===== config.mk =====
export PLATFORM = asap7
export DESIGN_NAME = mul_final_cpa_pipe_flat
export DESIGN_NICKNAME = d
export VERILOG_FILES = /design/src/rtl/fpu_mul_pkg.sv /design/src/rtl/mul_final_cpa_pipe_if.sv /design/src/rtl/mul_final_cpa_pipe_cpa_segment_add.sv /design/src/rtl/mul_final_cpa_pipe.sv /design/src/flat_wrapper.sv
export SDC_FILE = /design/constraint.sdc
export NUM_CORES = 1
export LEC_CHECK = 0
export ABC_AREA = 1
export BUFFER_PORTS_ARGS = -buffer_cell BUFx2_ASAP7_75t_R
export CORE_MARGIN = 2.5
export CORE_UTILIZATION = 56
export CORNER = BC
export DETAILED_ROUTE_END_ITERATION = 7
export PLACE_DENSITY = 0.8
export SLEW_MARGIN = 5
export SYNTH_ARGS = -nofsm -noshare
export SYNTH_HDL_FRONTEND = slang
export SYNTH_SLANG_ARGS = --single-unit
export TNS_END_PERCENT = 20

===== constraint.sdc =====
# times in ps, capacitances in fF
create_clock -name i_clk -period 260 [get_ports i_clk]
set_input_delay 26 -clock i_clk [delete_from_list [all_inputs] [get_ports i_clk]]
set_output_delay 26 -clock i_clk [all_outputs]
set_load 3 [all_outputs]

===== src/rtl/fpu_mul_pkg.sv =====
// -----------------------------------------------------------------------------
// fpu_mul_pkg
// Shared constants and types for the FPU mantissa multiplier back end.
//   MUL_PROD_W : product width (A/B vector width)
//   MUL_SEG_W  : low-segment width of the final carry-propagate adder
//   MUL_TAG_W  : default sideband tag width
//   mul_prod_t : one product vector
//   mul_s1_t   : stage-1 register layout of mul_final_cpa_pipe
// Optional feature macro: MUL_CPA_STICKY_EN adds guard/sticky candidates.
// -----------------------------------------------------------------------------
package fpu_mul_pkg;

   localparam int unsigned MUL_PROD_W = 48;
   localparam int unsigned MUL_SEG_W  = 24;
   localparam int unsigned MUL_TAG_W  = 4;

   typedef logic [MUL_PROD_W-1:0] mul_prod_t;

   typedef struct packed {
      logic [MUL_SEG_W-1:0]            lo;     // resolved low segment
      logic                            c_seg;  // carry into the high segment
      logic [MUL_PROD_W-MUL_SEG_W-1:0] a_hi;
      logic [MUL_PROD_W-MUL_SEG_W-1:0] b_hi;
      logic [MUL_TAG_W-1:0]            tag;
`ifdef MUL_CPA_STICKY_EN
      logic                            g_hi;   // guard if msb=1
      logic                            g_lo;   // guard if msb=0
      logic                            or_hi;  // sticky if msb=1
      logic                            or_lo;  // sticky if msb=0
`endif
   } mul_s1_t;

endpackage


===== src/rtl/mul_final_cpa_pipe_if.sv =====
// -----------------------------------------------------------------------------
// mul_final_cpa_pipe_if
// Valid/ready input and output channels of mul_final_cpa_pipe. Signal names are
// seen from the adder: i_* are driven by the environment, o_* by the adder.
//   slave  : adder side (inputs i_valid/i_prod_a/i_prod_b/i_tag/i_ready)
//   master : environment side (drives the i_* signals, observes the o_*)
// Optional feature macro: MUL_CPA_STICKY_EN adds o_guard and o_sticky.
// -----------------------------------------------------------------------------
interface mul_final_cpa_pipe_if
   import fpu_mul_pkg::*;
#(
   parameter int unsigned WIDTH = MUL_PROD_W,
   parameter int unsigned TAG_W = MUL_TAG_W
);

   logic             i_valid;
   logic             o_ready;
   logic [WIDTH-1:0] i_prod_a;
   logic [WIDTH-1:0] i_prod_b;
   logic [TAG_W-1:0] i_tag;
   logic             o_valid;
   logic             i_ready;
   logic [WIDTH-1:0] o_product;
   logic             o_msb;
   logic             o_carry_out;
   logic [TAG_W-1:0] o_tag;
`ifdef MUL_CPA_STICKY_EN
   logic             o_guard;
   logic             o_sticky;
`endif

   modport master (
      output i_valid, i_prod_a, i_prod_b, i_tag, i_ready,
      input  o_ready, o_valid, o_product, o_msb, o_carry_out, o_tag
`ifdef MUL_CPA_STICKY_EN
      , input o_guard, o_sticky
`endif
   );

   modport slave (
      input  i_valid, i_prod_a, i_prod_b, i_tag, i_ready,
      output o_ready, o_valid, o_product, o_msb, o_carry_out, o_tag
`ifdef MUL_CPA_STICKY_EN
      , output o_guard, o_sticky
`endif
   );

endinterface


===== src/rtl/mul_final_cpa_pipe_cpa_segment_add.sv =====
// -----------------------------------------------------------------------------
// cpa_segment_add
// Plain N-bit binary adder with carry-in and carry-out.
//   a_i, b_i : N-bit operands
//   c_i      : carry in
//   sum_o    : N-bit sum
//   c_o      : carry out of bit N-1
// -----------------------------------------------------------------------------
module cpa_segment_add #(
   parameter int unsigned N = 24
) (
   input  logic [N-1:0] a_i,
   input  logic [N-1:0] b_i,
   input  logic         c_i,
   output logic [N-1:0] sum_o,
   output logic         c_o
);

   assign {c_o, sum_o} = {1'b0, a_i} + {1'b0, b_i} + {{N{1'b0}}, c_i};

endmodule


===== src/rtl/mul_final_cpa_pipe.sv =====
// -----------------------------------------------------------------------------
// mul_final_cpa_pipe
// Two-stage carry-propagate adder resolving the Wallace tree's sum/carry pair.
// Stage 1 adds the low SEG bits; stage 2 adds the high bits plus the segment
// carry. One product per cycle; o_ready depends only on pipeline state and
// i_ready.
//   i_clk, i_rst_n : clock, asynchronous active-low reset
//   bus (slave)    : i_valid/o_ready/i_prod_a/i_prod_b/i_tag input channel,
//                    o_valid/i_ready/o_product/o_msb/o_carry_out/o_tag output
// Optional feature macro: MUL_CPA_STICKY_EN adds registered o_guard/o_sticky
// selected by the normalisation MSB.
// -----------------------------------------------------------------------------
module mul_final_cpa_pipe
   import fpu_mul_pkg::*;
#(
   parameter int unsigned WIDTH = MUL_PROD_W,
   parameter int unsigned SEG   = MUL_SEG_W,
   parameter int unsigned TAG_W = MUL_TAG_W
) (
   input logic                 i_clk,
   input logic                 i_rst_n,
   mul_final_cpa_pipe_if.slave bus
);

   localparam int unsigned HI_W = WIDTH - SEG;

   if (SEG == 0 || SEG >= WIDTH) begin : g_bad_seg
      $error("mul_final_cpa_pipe: SEG must satisfy 0 < SEG < WIDTH");
   end
`ifdef MUL_CPA_STICKY_EN
   if (SEG < 3) begin : g_bad_seg_sticky
      $error("mul_final_cpa_pipe: guard/sticky needs SEG >= 3");
   end
   if (WIDTH == MUL_PROD_W && SEG != MUL_SEG_W) begin : g_bad_split
      $error("mul_final_cpa_pipe: SEG must be the mantissa split point");
   end
`endif

   // Same layout as fpu_mul_pkg::mul_s1_t, sized by this instance's parameters.
   typedef struct packed {
      logic [SEG-1:0]   lo;
      logic             c_seg;
      logic [HI_W-1:0]  a_hi;
      logic [HI_W-1:0]  b_hi;
      logic [TAG_W-1:0] tag;
`ifdef MUL_CPA_STICKY_EN
      logic             g_hi;
      logic             g_lo;
      logic             or_hi;
      logic             or_lo;
`endif
   } s1_t;

   logic adv1, adv2, accept;

   s1_t  s1_d, s1_q;
   logic s1_valid_d, s1_valid_q;

   logic             s2_valid_d, s2_valid_q;
   logic [WIDTH-1:0] product_d, product_q;
   logic             carry_d, carry_q;
   logic [TAG_W-1:0] tag_d, tag_q;
`ifdef MUL_CPA_STICKY_EN
   logic             guard_d, guard_q;
   logic             sticky_d, sticky_q;
`endif

   logic [SEG-1:0]  lo_sum;
   logic            lo_carry;
   logic [HI_W-1:0] hi_sum;
   logic            hi_carry;

   // An empty stage always advances, so a stalled output never blocks a
   // bubble in stage 1 from being filled.
   assign adv2        = !s2_valid_q || bus.i_ready;
   assign adv1        = !s1_valid_q || adv2;
   assign accept      = bus.i_valid && adv1;
   assign bus.o_ready = adv1;

   cpa_segment_add #(
      .N (SEG)
   ) u_add_lo (
      .a_i   (bus.i_prod_a[SEG-1:0]),
      .b_i   (bus.i_prod_b[SEG-1:0]),
      .c_i   (1'b0),
      .sum_o (lo_sum),
      .c_o   (lo_carry)
   );

   cpa_segment_add #(
      .N (HI_W)
   ) u_add_hi (
      .a_i   (s1_q.a_hi),
      .b_i   (s1_q.b_hi),
      .c_i   (s1_q.c_seg),
      .sum_o (hi_sum),
      .c_o   (hi_carry)
   );

   always_comb begin
      s1_valid_d = s1_valid_q;
      s1_d       = s1_q;
      if (adv1) begin
         s1_valid_d = accept;
      end
      if (accept) begin
         s1_d.lo    = lo_sum;
         s1_d.c_seg = lo_carry;
         s1_d.a_hi  = bus.i_prod_a[WIDTH-1:SEG];
         s1_d.b_hi  = bus.i_prod_b[WIDTH-1:SEG];
         s1_d.tag   = bus.i_tag;
`ifdef MUL_CPA_STICKY_EN
         // Guard/sticky candidates for both possible normalisations.
         s1_d.g_hi  = lo_sum[SEG-1];
         s1_d.g_lo  = lo_sum[SEG-2];
         s1_d.or_hi = |lo_sum[SEG-2:0];
         s1_d.or_lo = |lo_sum[SEG-3:0];
`endif
      end
   end

   always_comb begin
      s2_valid_d = s2_valid_q;
      product_d  = product_q;
      carry_d    = carry_q;
      tag_d      = tag_q;
`ifdef MUL_CPA_STICKY_EN
      guard_d    = guard_q;
      sticky_d   = sticky_q;
`endif
      if (adv2) begin
         s2_valid_d = s1_valid_q;
      end
      if (adv2 && s1_valid_q) begin
         product_d = {hi_sum, s1_q.lo};
         carry_d   = hi_carry;
         tag_d     = s1_q.tag;
`ifdef MUL_CPA_STICKY_EN
         guard_d   = hi_sum[HI_W-1] ? s1_q.g_hi  : s1_q.g_lo;
         sticky_d  = hi_sum[HI_W-1] ? s1_q.or_hi : s1_q.or_lo;
`endif
      end
   end

   always_ff @(posedge i_clk or negedge i_rst_n) begin
      if (!i_rst_n) begin
         s1_valid_q <= 1'b0;
         s1_q       <= '0;
         s2_valid_q <= 1'b0;
         product_q  <= '0;
         carry_q    <= 1'b0;
         tag_q      <= '0;
`ifdef MUL_CPA_STICKY_EN
         guard_q    <= 1'b0;
         sticky_q   <= 1'b0;
`endif
      end else begin
         s1_valid_q <= s1_valid_d;
         s1_q       <= s1_d;
         s2_valid_q <= s2_valid_d;
         product_q  <= product_d;
         carry_q    <= carry_d;
         tag_q      <= tag_d;
`ifdef MUL_CPA_STICKY_EN
         guard_q    <= guard_d;
         sticky_q   <= sticky_d;
`endif
      end
   end

   assign bus.o_valid     = s2_valid_q;
   assign bus.o_product   = product_q;
   assign bus.o_msb       = product_q[WIDTH-1];
   assign bus.o_carry_out = carry_q;
   assign bus.o_tag       = tag_q;
`ifdef MUL_CPA_STICKY_EN
   assign bus.o_guard     = guard_q;
   assign bus.o_sticky    = sticky_q;
`endif

endmodule


===== src/flat_wrapper.sv =====
// flat-port wrapper written by rule: the top's interface ports become plain ports
module mul_final_cpa_pipe_flat import fpu_mul_pkg::*;
#(
   parameter int unsigned WIDTH = MUL_PROD_W,
   parameter int unsigned SEG   = MUL_SEG_W,
   parameter int unsigned TAG_W = MUL_TAG_W
)
  (i_clk, i_rst_n, bus_i_valid, bus_i_prod_a, bus_i_prod_b, bus_i_tag, bus_i_ready, bus_o_ready, bus_o_valid, bus_o_product, bus_o_msb, bus_o_carry_out, bus_o_tag);
  mul_final_cpa_pipe_if #(.WIDTH(WIDTH), .TAG_W(TAG_W)) bus_i ();
  input logic i_clk;
  input logic i_rst_n;
  input wire logic [$bits(bus_i.i_valid)-1:0] bus_i_valid;
  input wire logic [$bits(bus_i.i_prod_a)-1:0] bus_i_prod_a;
  input wire logic [$bits(bus_i.i_prod_b)-1:0] bus_i_prod_b;
  input wire logic [$bits(bus_i.i_tag)-1:0] bus_i_tag;
  input wire logic [$bits(bus_i.i_ready)-1:0] bus_i_ready;
  output wire logic [$bits(bus_i.o_ready)-1:0] bus_o_ready;
  output wire logic [$bits(bus_i.o_valid)-1:0] bus_o_valid;
  output wire logic [$bits(bus_i.o_product)-1:0] bus_o_product;
  output wire logic [$bits(bus_i.o_msb)-1:0] bus_o_msb;
  output wire logic [$bits(bus_i.o_carry_out)-1:0] bus_o_carry_out;
  output wire logic [$bits(bus_i.o_tag)-1:0] bus_o_tag;
  assign bus_i.i_valid = bus_i_valid;
  assign bus_i.i_prod_a = bus_i_prod_a;
  assign bus_i.i_prod_b = bus_i_prod_b;
  assign bus_i.i_tag = bus_i_tag;
  assign bus_i.i_ready = bus_i_ready;
  assign bus_o_ready = bus_i.o_ready;
  assign bus_o_valid = bus_i.o_valid;
  assign bus_o_product = bus_i.o_product;
  assign bus_o_msb = bus_i.o_msb;
  assign bus_o_carry_out = bus_i.o_carry_out;
  assign bus_o_tag = bus_i.o_tag;
  mul_final_cpa_pipe #(.WIDTH(WIDTH), .SEG(SEG), .TAG_W(TAG_W)) u_core (.i_clk(i_clk), .i_rst_n(i_rst_n), .bus(bus_i));
endmodule

==> results.py, run 1 <==
metrics = {
    "global_routing": {
        "grtUsageTotal": 0.0864,
        "grt_pass1_wl_mm": 4.80,
        "grt_pass1_vias": 9864,
        "grt_max_degree": 50,
        "grt_overflow": 0,
    },
    "die": {
        "die-area_um2": 424,
        "core_um2": 234,
        "die_width_um": 20.6,
        "ioPinCount": 160,
        "rows": 56,
        "start_util": 0.581,
        "die_h_um": 20.6,
    },
    "logic_synthesis": {
        "async_flop_share": 1.00,
        "ys_seq_area_frac": 0.368,
        "synthesis.area_um2": 136,
        "synth_comb_area_leader": "simple AND/OR/NAND/NOR gates",
        "syn-instance-count": 1050,
        "synth-simple-area-share": 0.253,
        "synthFlopType": "DFFASRHQNx1",
        "synth-compound-area-share": 0.215,
        "ys_types": 35,
        "ys_seq_elements": 132,
        "synthAdderAreaFrac": 0.00836,
        "avgSynthCellArea_um2": 0.130,
        "synth-warning-count": 1,
        "synth_xor_area_frac": 0.0902,
    },
    "pwr": {
        "leakagePower_nw": 91.3,
        "p_seq_frac": 0.307,
        "total_power_w": 0.00338,
        "switching_share": 0.404,
        "p_per_area_mw_per_mm2": 19300,
        "peakVddDrop_uv": 7840,
        "internal-power_w": 0.00202,
        "comb_power_share": 0.447,
        "power_switching_w": 0.00137,
        "power.share.clock": 0.245,
    },
    "clocking": {
        "htree_levels": 4,
        "cts_tree": "done",
        "cts.path.max_buffers": 2,
        "cts-root-buf": "BUFx4",
        "clk_latency_ps": 63,
        "cts_buffers": 17,
        "path_clk_slew_ps": 13,
        "clock-sinks": 132,
    },
    "detailed_routing": {
        "ant_nets": 0,
        "drt_pass1_iterations": 4,
        "drc": 0,
        "drt_iter0_drc": 178,
        "drt-total-wl_mm": 3.11,
        "vias": 10235,
        "wl_per_cell_um": 1.89,
        "viasPerCell": 6.23,
    },
    "critical_path": {
        "reg2reg_slack_ps": 3,
        "critPathKind": "reg2reg",
        "ff2ff_path_depth": 14,
        "endpoint_kind": "flop",
        "r2r_start": "u_core.s1_q[4]",
        "r2r-end": "u_core.bus.o_product[43]",
        "crit_start": "u_core.s1_q[4]",
        "cp-start-kind": "flop",
        "crit_required_ps": 308,
        "endpoint": "u_core.bus.o_product[43]",
        "crit_fanout": 3,
        "worstPathArrival_ps": 304,
    },
    "finish": {
        "multi_input_comb_area_um2": 77.1,
        "fillers": 1188,
        "drive_gt1_frac": 0.366,
        "register_area_um2": 50.0,
        "nets": 1625,
        "layout.cells.non_filler": 1643,
        "utilization": 0.750,
        "num_antenna_cells": 0,
        "area_delta_synth_final_pct": 29.1,
        "layout_common_cells": "BUFx2 (324), NOR2x1 (169), INVx1 (140)",
        "layout_commonest_cell": "BUFx2",
    },
    "timing": {
        "fmax_mhz": 3900,
        "hold_violations": 0,
        "setup_tns_ps": 0,
        "drv_slew": 0,
        "slew_headroom": 0.618,
        "setup_viol": 0,
        "fin_skew_ps": 5.13,
        "worst_pin_slew_ps": 122,
        "period_minus_slack_ps": 257,
        "finalCritPeriodShare": 0.987,
    },
    "place": {
        "gp_congestion": 0.586,
        "place_hpwl_mm": 2.37,
        "numPortBuffers": 159,
        "dpl.cell_count": 1440,
    },
    "run_status": {
        "status": "finished, final reports clean",
    },
    "job": {
        "cap_violations": 0,
    },
    "worst_hold_path": {
        "hold_class": "in2reg",
    },
}
what timing repair did:
item	4_1_cts	5_1_grt
setup buffers	0	5
setup endpoints to repair	0	5
gates resized for setup	0	1
hold buffers	160	6
endpoints found under the hold margin	84	7
per-stage QoR:
step | hold slack (ps) | area [µm²] | setup slack, ps
floorplan | 9.10 | 142 | 16.3
global placement | 35.0 | 156 | 8.78
detailed placement | 35.9 | 156 | 6.11
CTS | 0.629 | 175 | 0.748
global route | 0.152 | 176 | -3.69
finish | 3.40 | 176 | 3.36
critical path, cell delays in order (launching register included):
cell and delay, ps:
DFFASRHQNx1 44, INVx1 14, FAx1 20, INVx1 17, BUFx3 18, OA21x2 19, INVx1 8, AOI21x1 15
NAND2x2 16, AOI21x1 13, OAI21x1 16, NAND2x1 9, NOR2x1 9, OAI21x1 10, NAND2x2 10
cell type report:
type / instances / area share
Multi-Input combinational cell: 738 / 0.439
Sequential cell: 132 / 0.285
Tie cell: 132 / 0.0329
Timing Repair Buffer: 347 / 0.148
Clock inverter: 14 / 0.0183
Inverter: 150 / 0.0383
Tap cell: 112 / 0.0186
Clock buffer: 18 / 0.0205
cell usage after synthesis, types with 4 or more instances:
master | instances | area, µm²
MAJx2 | 4 | 0.525
AOI21x1 | 63 | 7.35
INVx1 | 141 | 6.17
OAI21x1 | 60 | 7.00
AND3x1 | 4 | 0.350
INVx2 | 8 | 0.467
AO21x1 | 119 | 10.4
NAND2x1 | 125 | 10.9
NAND2x2 | 7 | 1.02
DFFASRHQNx1 | 132 | 50.0
XOR2x2 | 48 | 7.70
NAND3x1 | 4 | 0.642
OA21x2 | 31 | 3.16
BUFx2 | 26 | 1.90
AND2x2 | 36 | 3.15
NOR3x1 | 4 | 0.642
XNOR2x2 | 22 | 3.53
NOR2x1 | 170 | 14.9
NOR2x2 | 12 | 1.75
OR2x2 | 7 | 0.612
XNOR2x1 | 4 | 0.700
cell families after synthesis:
group / Yosys count
buffers and inverters: 179
AOI/OAI and AO/OA: 282
adders and majority gates: 7
and+or+nand+nor: 373
DFF: 132
other: 1
xor gates and xnor gates: 76
worst min path at each step:
stage | startpoint | to | slack [ps] | cells past startpoint
after floorplan | i_rst_n | u_core.bus.o_carry_out | 9 | 0
after global placement | i_rst_n | u_core.bus.o_product[31] | 35 | 1
after detailed placement | bus_i_ready | u_core.bus.o_valid | 36 | 2
after CTS | bus_i_prod_b[35] | u_core.s1_q[15] | 0.6 | 4
after global routing | bus_i_prod_b[35] | u_core.s1_q[15] | 0.2 | 4
final | bus_i_prod_b[35] | u_core.s1_q[15] | 3 | 4
state kept, by name, summed over array words and instances (netlist names):
signal / cells
u_core.s1_q: 77
u_core.bus.o_product: 48
u_core.bus.o_tag: 4
u_core.bus.o_carry_out: 1
u_core.bus.o_valid: 1
u_core.s1_valid_q: 1
power by group through the flow:
stage,Combinational (W),Clock (W),Sequential (W)
2_1_floorplan,0.00114,0,0.00103
3_3_place_gp,0.00141,0,0.00105
3_5_place_dp,0.00142,0,0.00105
4_1_cts,0.00150,0.000836,0.00104
5_1_grt,0.00158,0.000861,0.00105
6_report,0.00151,0.000830,0.00104
routing by layer:
layer / track usage / up-vias / wire [µm] / part of all wire
M3: 0.191 / 618 / 1640 / 0.53
M6: 0 / 2 / 0 / 0
M1: - / 4080 / - / -
M7: 0 / - / 0 / 0
M2: 0.166 / 5399 / 998 / 0.32
M5: 0.0314 / 2 / 161 / 0.052
M4: 0.0306 / 134 / 308 / 0.099
Note: power is estimated with default switching activity, not from simulation.
==> inputs of run 2 (changes only) <==
--- a/config.mk
+++ b/config.mk
@@ -5,7 +5,7 @@
 export SDC_FILE = /design/constraint.sdc
 export NUM_CORES = 1
 export LEC_CHECK = 0
-export ABC_AREA = 1
+export ABC_AREA = 0
 export BUFFER_PORTS_ARGS = -buffer_cell BUFx2_ASAP7_75t_R
 export CORE_MARGIN = 2.5
 export CORE_UTILIZATION = 56
==> run 2 against run 1 <==
Against the previous run:
- the run now ends with setup timing unresolved
- via count decreased by 0.59%
- area after synthesis down 4.8%
- worst setup slack worse by 12 ps
- cell count fell by 7.9%
- largest power group unchanged
- synthesized cell count is 13% lower
- global-route usage grew 0.54 points
- critical path depth down 3
==> results.py, run 2 <==
metrics = {
    "run_status": {
        "status": "finished, violations left",
        "violations": "setup timing",
    },
    "logic_synthesis": {
        "yosysMostFrequentCell": "DFFASRHQNx1",
        "syn-instance-count": 915,
        "yosys-top-cells-area": "DFFASRHQNx1 (39%), OA21x2 (6.9%), XOR2x2 (6.7%)",
        "async_flop_share": 1.00,
        "ys_seq_elements": 132,
        "ys_types": 40,
        "ys_seq_area_frac": 0.386,
        "synthesis.area_um2": 130,
        "synth_top_area_cell": "DFFASRHQNx1",
        "synth-warning-count": 1,
        "synthFlopType": "DFFASRHQNx1",
        "avgSynthCellArea_um2": 0.142,
        "yosysTopAreaCellShare": 0.386,
        "synthTopCellsByCount": "DFFASRHQNx1 (132), AO21x1 (95), NAND2x1 (87), OA21x2 (87), INVx1 (70)",
    },
    "timing": {
        "fin_ws_ps": -8.95,
        "drv_slew": 0,
        "worst_pin_slew_ps": 169,
        "fmax_mhz": 3720,
        "setup_viol": 8,
        "hold_violations": 0,
        "rsz0062_at_grt": "yes",
        "slew_headroom": 0.473,
        "finalCritPeriodShare": 1.03,
        "period_minus_slack_ps": 269,
        "fin_skew_ps": 3.99,
    },
    "critical_path": {
        "r2r_start": "u_core.s1_q[4]",
        "endpoint_kind": "flop",
        "ff2ff_path_depth": 11,
        "r2r-end": "u_core.bus.o_carry_out",
        "crit_required_ps": 306,
        "cp-start-kind": "flop",
        "reg2reg_slack_ps": -9,
        "worstPathArrival_ps": 315,
        "crit_fanout": 4,
        "critPathKind": "reg2reg",
    },
    "clocking": {
        "path_clk_slew_ps": 14,
        "cts_buffers": 17,
        "cts-root-buf": "BUFx4",
        "htree_levels": 4,
        "clock-sinks": 132,
        "clk_latency_ps": 63,
        "cts.path.max_buffers": 2,
        "cts_tree": "done",
    },
    "global_routing": {
        "grt_overflow": 0,
        "grt_max_degree": 42,
        "grtUsageTotal": 0.0918,
        "grt_pass1_wl_mm": 4.91,
        "grt_pass1_vias": 9572,
    },
    "finish": {
        "nets": 1497,
        "num_antenna_cells": 0,
        "drive_gt1_frac": 0.512,
        "area_delta_synth_final_pct": 30.4,
        "regMostFlops": "u_core.s1_q",
        "layout_common_cells": "BUFx2 (324), DFFASRHQNx1 (132), TIEHIx1 (132)",
        "largest_register_ffs": 77,
        "layout_commonest_cell": "BUFx2",
    },
    "die": {
        "die_h_um": 20.2,
        "core_um2": 225,
        "rows": 55,
        "ioPinCount": 160,
        "start_util": 0.577,
        "die_width_um": 20.2,
        "die-area_um2": 408,
    },
    "pwr": {
        "leakagePower_nw": 95.5,
        "peakVddDrop_uv": 8700,
        "total_power_w": 0.00343,
        "p_per_area_mw_per_mm2": 20300,
    },
    "detailed_routing": {
        "vias": 10175,
        "drt_pass1_iterations": 4,
        "viasPerCell": 6.73,
        "wl_per_cell_um": 2.07,
        "drt_iter0_drc": 269,
        "drc": 0,
        "ant_nets": 0,
        "drt-total-wl_mm": 3.14,
    },
    "worst_hold_path": {
        "hold_end": "u_core.s1_q[53]",
        "hold_depth": 4,
        "hold_class": "in2reg",
        "worstHoldStart": "bus_i_prod_b[0]",
    },
    "place": {
        "numPortBuffers": 159,
        "gp_congestion": 0.574,
        "pre_cts_slack_ps": -6.56,
        "place_hpwl_mm": 2.35,
    },
    "job": {
        "cap_violations": 0,
    },
}
==> run 2: area by class of cell <==
cell class | instances | area (µm²)
repair buffers | 365 | 27.6
tie cells | 132 | 5.77
multi-input cells | 672 | 73.4
inverters | 70 | 3.09
clock buffers | 18 | 3.60
well taps | 110 | 3.21
flip-flops and latches | 132 | 50.0
fillers | 1062 | 55.6
clock inverters | 14 | 2.23
==> run 2: power by group <==
part / internal (W) / switching, W
Sequential: 0.000939 / 0.000155
Clock: 0.000429 / 0.000373
Combinational: 0.000808 / 0.000721
==> run 2: how the worst max path moves through the flow <==
| stage | slack, ps | from | endpoint |
|---|---|---|---|
| after floorplan | 0.6 | u_core.s1_q[52] | u_core.bus.o_product[42] |
| after global placement | -4 | u_core.s1_q[52] | u_core.bus.o_product[46] |
| after detailed placement | -7 | u_core.s1_q[52] | u_core.bus.o_product[42] |
| after CTS | -9 | u_core.s1_q[4] | u_core.bus.o_product[46] |
| after global routing | -16 | u_core.s1_q[4] | u_core.bus.o_product[46] |
| final | -9 | u_core.s1_q[4] | u_core.bus.o_carry_out |
==> run 2: per-stage QoR <==
stage | hold slack (ps) | util | setup TNS (ps) | instance area, µm² | instances
floorplan | 9.10 | - | 0 | 135 | 1046
global placement | 36.3 | 0.672 | -20.2 | 151 | 1315
detailed placement | 36.5 | 0.672 | -37.4 | 151 | 1315
CTS | 0.0121 | 0.750 | -49.1 | 168 | 1507
global route | 0.504 | 0.752 | -98.7 | 169 | 1513
finish | 3.11 | 0.752 | -36.7 | 169 | 1513
==> run 2: worst max-delay path, stage by stage, from the launching register on <==
cell,delay [ps]
DFFASRHQNx1,42
INVx2,11
FAx1,19
INVx1,14
FAx1,20
MAJx2,24
AO21x2,21
AO211x2,20
OA211x2,27
OA21x2,21
OR3x1,22
AOI22x1,11
==> run 2: cells by family after synthesis <==
| group | synth area share |
|---|---|
| AND/OR/NAND/NOR | 0.213 |
| AO/OA/AOI/OAI | 0.211 |
| flip-flops | 0.386 |
| buffers and inverters | 0.0476 |
| XOR/XNOR | 0.101 |
| adder cells (fa/ha/maj) | 0.0402 |
| other | 0.000338 |
==> run 2: layer usage <==
layer | vias up | wire length (µm) | track usage
M6 | 0 | 0 | 0
M3 | 624 | 1590 | 0.194
M1 | 3896 | - | -
M2 | 5568 | 1050 | 0.186
M5 | 0 | 116 | 0.0249
M7 | - | 0 | 0
M4 | 87 | 389 | 0.0419
==> run 2: timing repair <==
item	CTS	global route
setup buffers	0	0
setup endpoints to repair	9	9
hold endpoints to repair	99	6
gates resized for setup	1	1
pin swaps	7	1
hold buffers	160	6
==> inputs of run 3 (changes only) <==
--- a/config.mk
+++ b/config.mk
@@ -7,8 +7,7 @@
 export LEC_CHECK = 0
 export ABC_AREA = 0
 export BUFFER_PORTS_ARGS = -buffer_cell BUFx2_ASAP7_75t_R
-export CORE_MARGIN = 2.5
-export CORE_UTILIZATION = 56
+export CORE_UTILIZATION = 53
 export CORNER = BC
 export DETAILED_ROUTE_END_ITERATION = 7
 export PLACE_DENSITY = 0.8
==> constraint.sdc (replaced) <==
# times in ps, capacitances in fF
create_clock -name i_clk -period 220 [get_ports i_clk]
set_input_delay 22 -clock i_clk [delete_from_list [all_inputs] [get_ports i_clk]]
set_output_delay 22 -clock i_clk [all_outputs]
set_load 3 [all_outputs]
==> run 3 against run 2 <==
Against the previous run:
- wire length shrank 5.6%
- power grew 21%
- utilization down 2.3 points
- critical path depth stayed put
- largest power group unchanged
- the flow still finishes with violations (setup timing)
- register-to-register slack got worse by 46 ps
- worst setup slack worse by 46 ps
- cell area up 3.7%
- fmax decreased by 2.1%
- sequential power rose by 17%
- global-route usage increased by 2.6 points
- combinational power increased by 28%
- clock-buffer cell count unchanged
==> results.py, run 3 (synthesis results as in run 2) <==
metrics = {
    "detailed_routing": {
        "drt-total-wl_mm": 2.96,
        "viasPerCell": 6.56,
        "vias": 10466,
        "drc": 0,
        "drt_pass1_iterations": 4,
        "wl_m2_um": 972,
        "wl_per_cell_um": 1.86,
        "drt_iter0_drc": 253,
        "wl_m3_mm": 1.60,
        "ant_nets": 0,
        "wl_m4_um": 292,
    },
    "finish": {
        "num_antenna_cells": 0,
        "nets": 1577,
        "largest_register_ffs": 77,
        "fillers": 1130,
        "drive_gt1_frac": 0.539,
        "area_delta_synth_final_pct": 35.2,
        "multi_input_comb_area_um2": 73.5,
        "utilization": 0.729,
        "register_area_um2": 50.0,
        "regMostFlops": "u_core.s1_q",
        "layout_common_cells": "BUFx2 (333), DFFASRHQNx1 (132), TIEHIx1 (132)",
        "layout_commonest_cell": "BUFx2",
    },
    "critical_path": {
        "cp-start-kind": "flop",
        "worstPathArrival_ps": 322,
        "crit_fanout": 4,
        "cp_num_buf_inv": 2,
        "cpLargestDelayFamily": "compound AO/OA/AOI/OAI gates",
        "endpoint_kind": "flop",
        "cpMaxStageDelayCell": "DFFASRHQNx1",
        "max_stage_delay_ps": 43,
        "crit_top_cell": "FAx1",
        "crit_path_cell_trace": "INVx2 > FAx1 > INVx1 > FAx1 > MAJx2 > AO21x1 > AO211x2 > OA211x2 > OA221x2 > XNOR2x1 > OA21x2",
        "critPathKind": "reg2reg",
        "crit_required_ps": 267,
    },
    "clocking": {
        "cts.path.max_buffers": 2,
        "cts-root-buf": "BUFx4",
        "cts_buffers": 17,
        "htree_levels": 4,
        "clock-sinks": 132,
        "cts_tree": "done",
        "clk_latency_ps": 63,
        "path_clk_slew_ps": 12,
    },
    "die": {
        "ioPinCount": 160,
        "die_width_um": 17.6,
        "die-area_um2": 311,
        "die_h_um": 17.6,
        "rows": 57,
        "start_util": 0.539,
        "core_um2": 240,
    },
    "run_status": {
        "violations": "setup timing",
        "status": "finished, violations left",
    },
    "global_routing": {
        "use_m4": 0.0352,
        "gr-usage-m3": 0.265,
        "busiest_layer": "M3",
        "grt_overflow": 0,
        "grt_max_degree": 41,
        "use_m2": 0.244,
        "grt_pass1_vias": 10125,
        "grtUsageTotal": 0.118,
        "grt_pass1_wl_mm": 4.75,
    },
    "pwr": {
        "p_per_area_mw_per_mm2": 23700,
        "leakagePower_nw": 101,
        "peakVddDrop_uv": 9940,
    },
    "timing": {
        "fmax_mhz": 3640,
        "period_minus_slack_ps": 275,
        "slew_headroom": 0.673,
        "rsz0062_at_grt": "yes",
        "setup_tns_ps": -831,
        "drv_slew": 0,
        "fin_skew_ps": 4.03,
        "fin_ws_ps": -54.7,
        "worst_pin_slew_ps": 105,
        "timing.hold.ws_ps": 1.11,
        "finalCritPeriodShare": 1.25,
        "setup_viol": 23,
        "hold_violations": 0,
    },
    "job": {
        "cap_violations": 0,
    },
    "worst_hold_path": {
        "hold_class": "in2async",
    },
    "place": {
        "numPortBuffers": 159,
        "pre_cts_slack_ps": -52.4,
        "gp_congestion": 0.582,
        "place_hpwl_mm": 2.11,
    },
}
## run 3: cell count changes in the layout (fill, tap and decap cells not counted), sizes merged
cell	delta
CKINVDC	-3
INV	+2
BUF	+80
## run 3: worst reg2reg max path, stage by stage (launching register included)
cell and delay, ps:
DFFASRHQNx1 43, INVx2 12, FAx1 21, INVx1 14
FAx1 19, MAJx2 25, AO21x1 20, AO211x2 22
OA211x2 28, OA221x2 30, XNOR2x1 9, OA21x2 16
## run 3: what timing repair did
| action | CTS | global route |
|---|---|---|
| hold buffers | 174 | 1 |
| resized for setup | 1 | 3 |
| setup endpoints to repair | 22 | 30 |
| hold endpoints to repair | 88 | 1 |
| pin swaps | 16 | 4 |
| setup buffers | 3 | 2 |
## run 3: layout make-up
type / instances / share of cell area
timing repair buffer: 445 / 0.197
multi-input combinational: 672 / 0.419
inverter: 70 / 0.0177
clock inverter: 13 / 0.00808
tap: 114 / 0.0190
clock buffer: 18 / 0.0202
sequential: 132 / 0.286
tie: 132 / 0.0330
## run 3: path summary, 6_finish.rpt
check                                      endpoint  slack (ps)  cells after the start                   start
max reg2reg                u_core.bus.o_product[46]         -55                     11          u_core.s1_q[4]
min                                 u_core.s1_q[76]           1                      4                 i_rst_n
min reg2reg                  u_core.bus.o_carry_out          40                      1  u_core.bus.o_carry_out
min in group i_clk                  u_core.s1_q[71]           3                      4        bus_i_prod_a[18]
max in group asynchronous           u_core.s1_q[75]         175                      4                 i_rst_n
max                        u_core.bus.o_product[46]         -55                     11          u_core.s1_q[4]
## run 3: per-stage QoR
stage	total power [W]	instances	area, µm²
3_3_place_gp	0.00310	1385	157
4_1_cts	0.00412	1593	175
5_1_grt	0.00426	1596	175
6_report	0.00414	1596	175
2_1_floorplan	0.00262	1046	135
3_5_place_dp	0.00312	1385	157
## run 3: power breakdown
| part | internal [W] | total, W | switching [W] |
|---|---|---|---|
| Clock | 0.000489 | 0.000904 | 0.000415 |
| Sequential | 0.00111 | 0.00128 | 0.000167 |
| Combinational | 0.00107 | 0.00196 | 0.000893 |
| Total | 0.00267 | 0.00414 | 0.00148 |
## run 3: layer usage
layer | up-vias | part of all wire
M6 | 0 | 0
M5 | 0 | 0.033
M4 | 111 | 0.099
M7 | - | 0
M1 | 4056 | -
M3 | 651 | 0.54
M2 | 5648 | 0.33
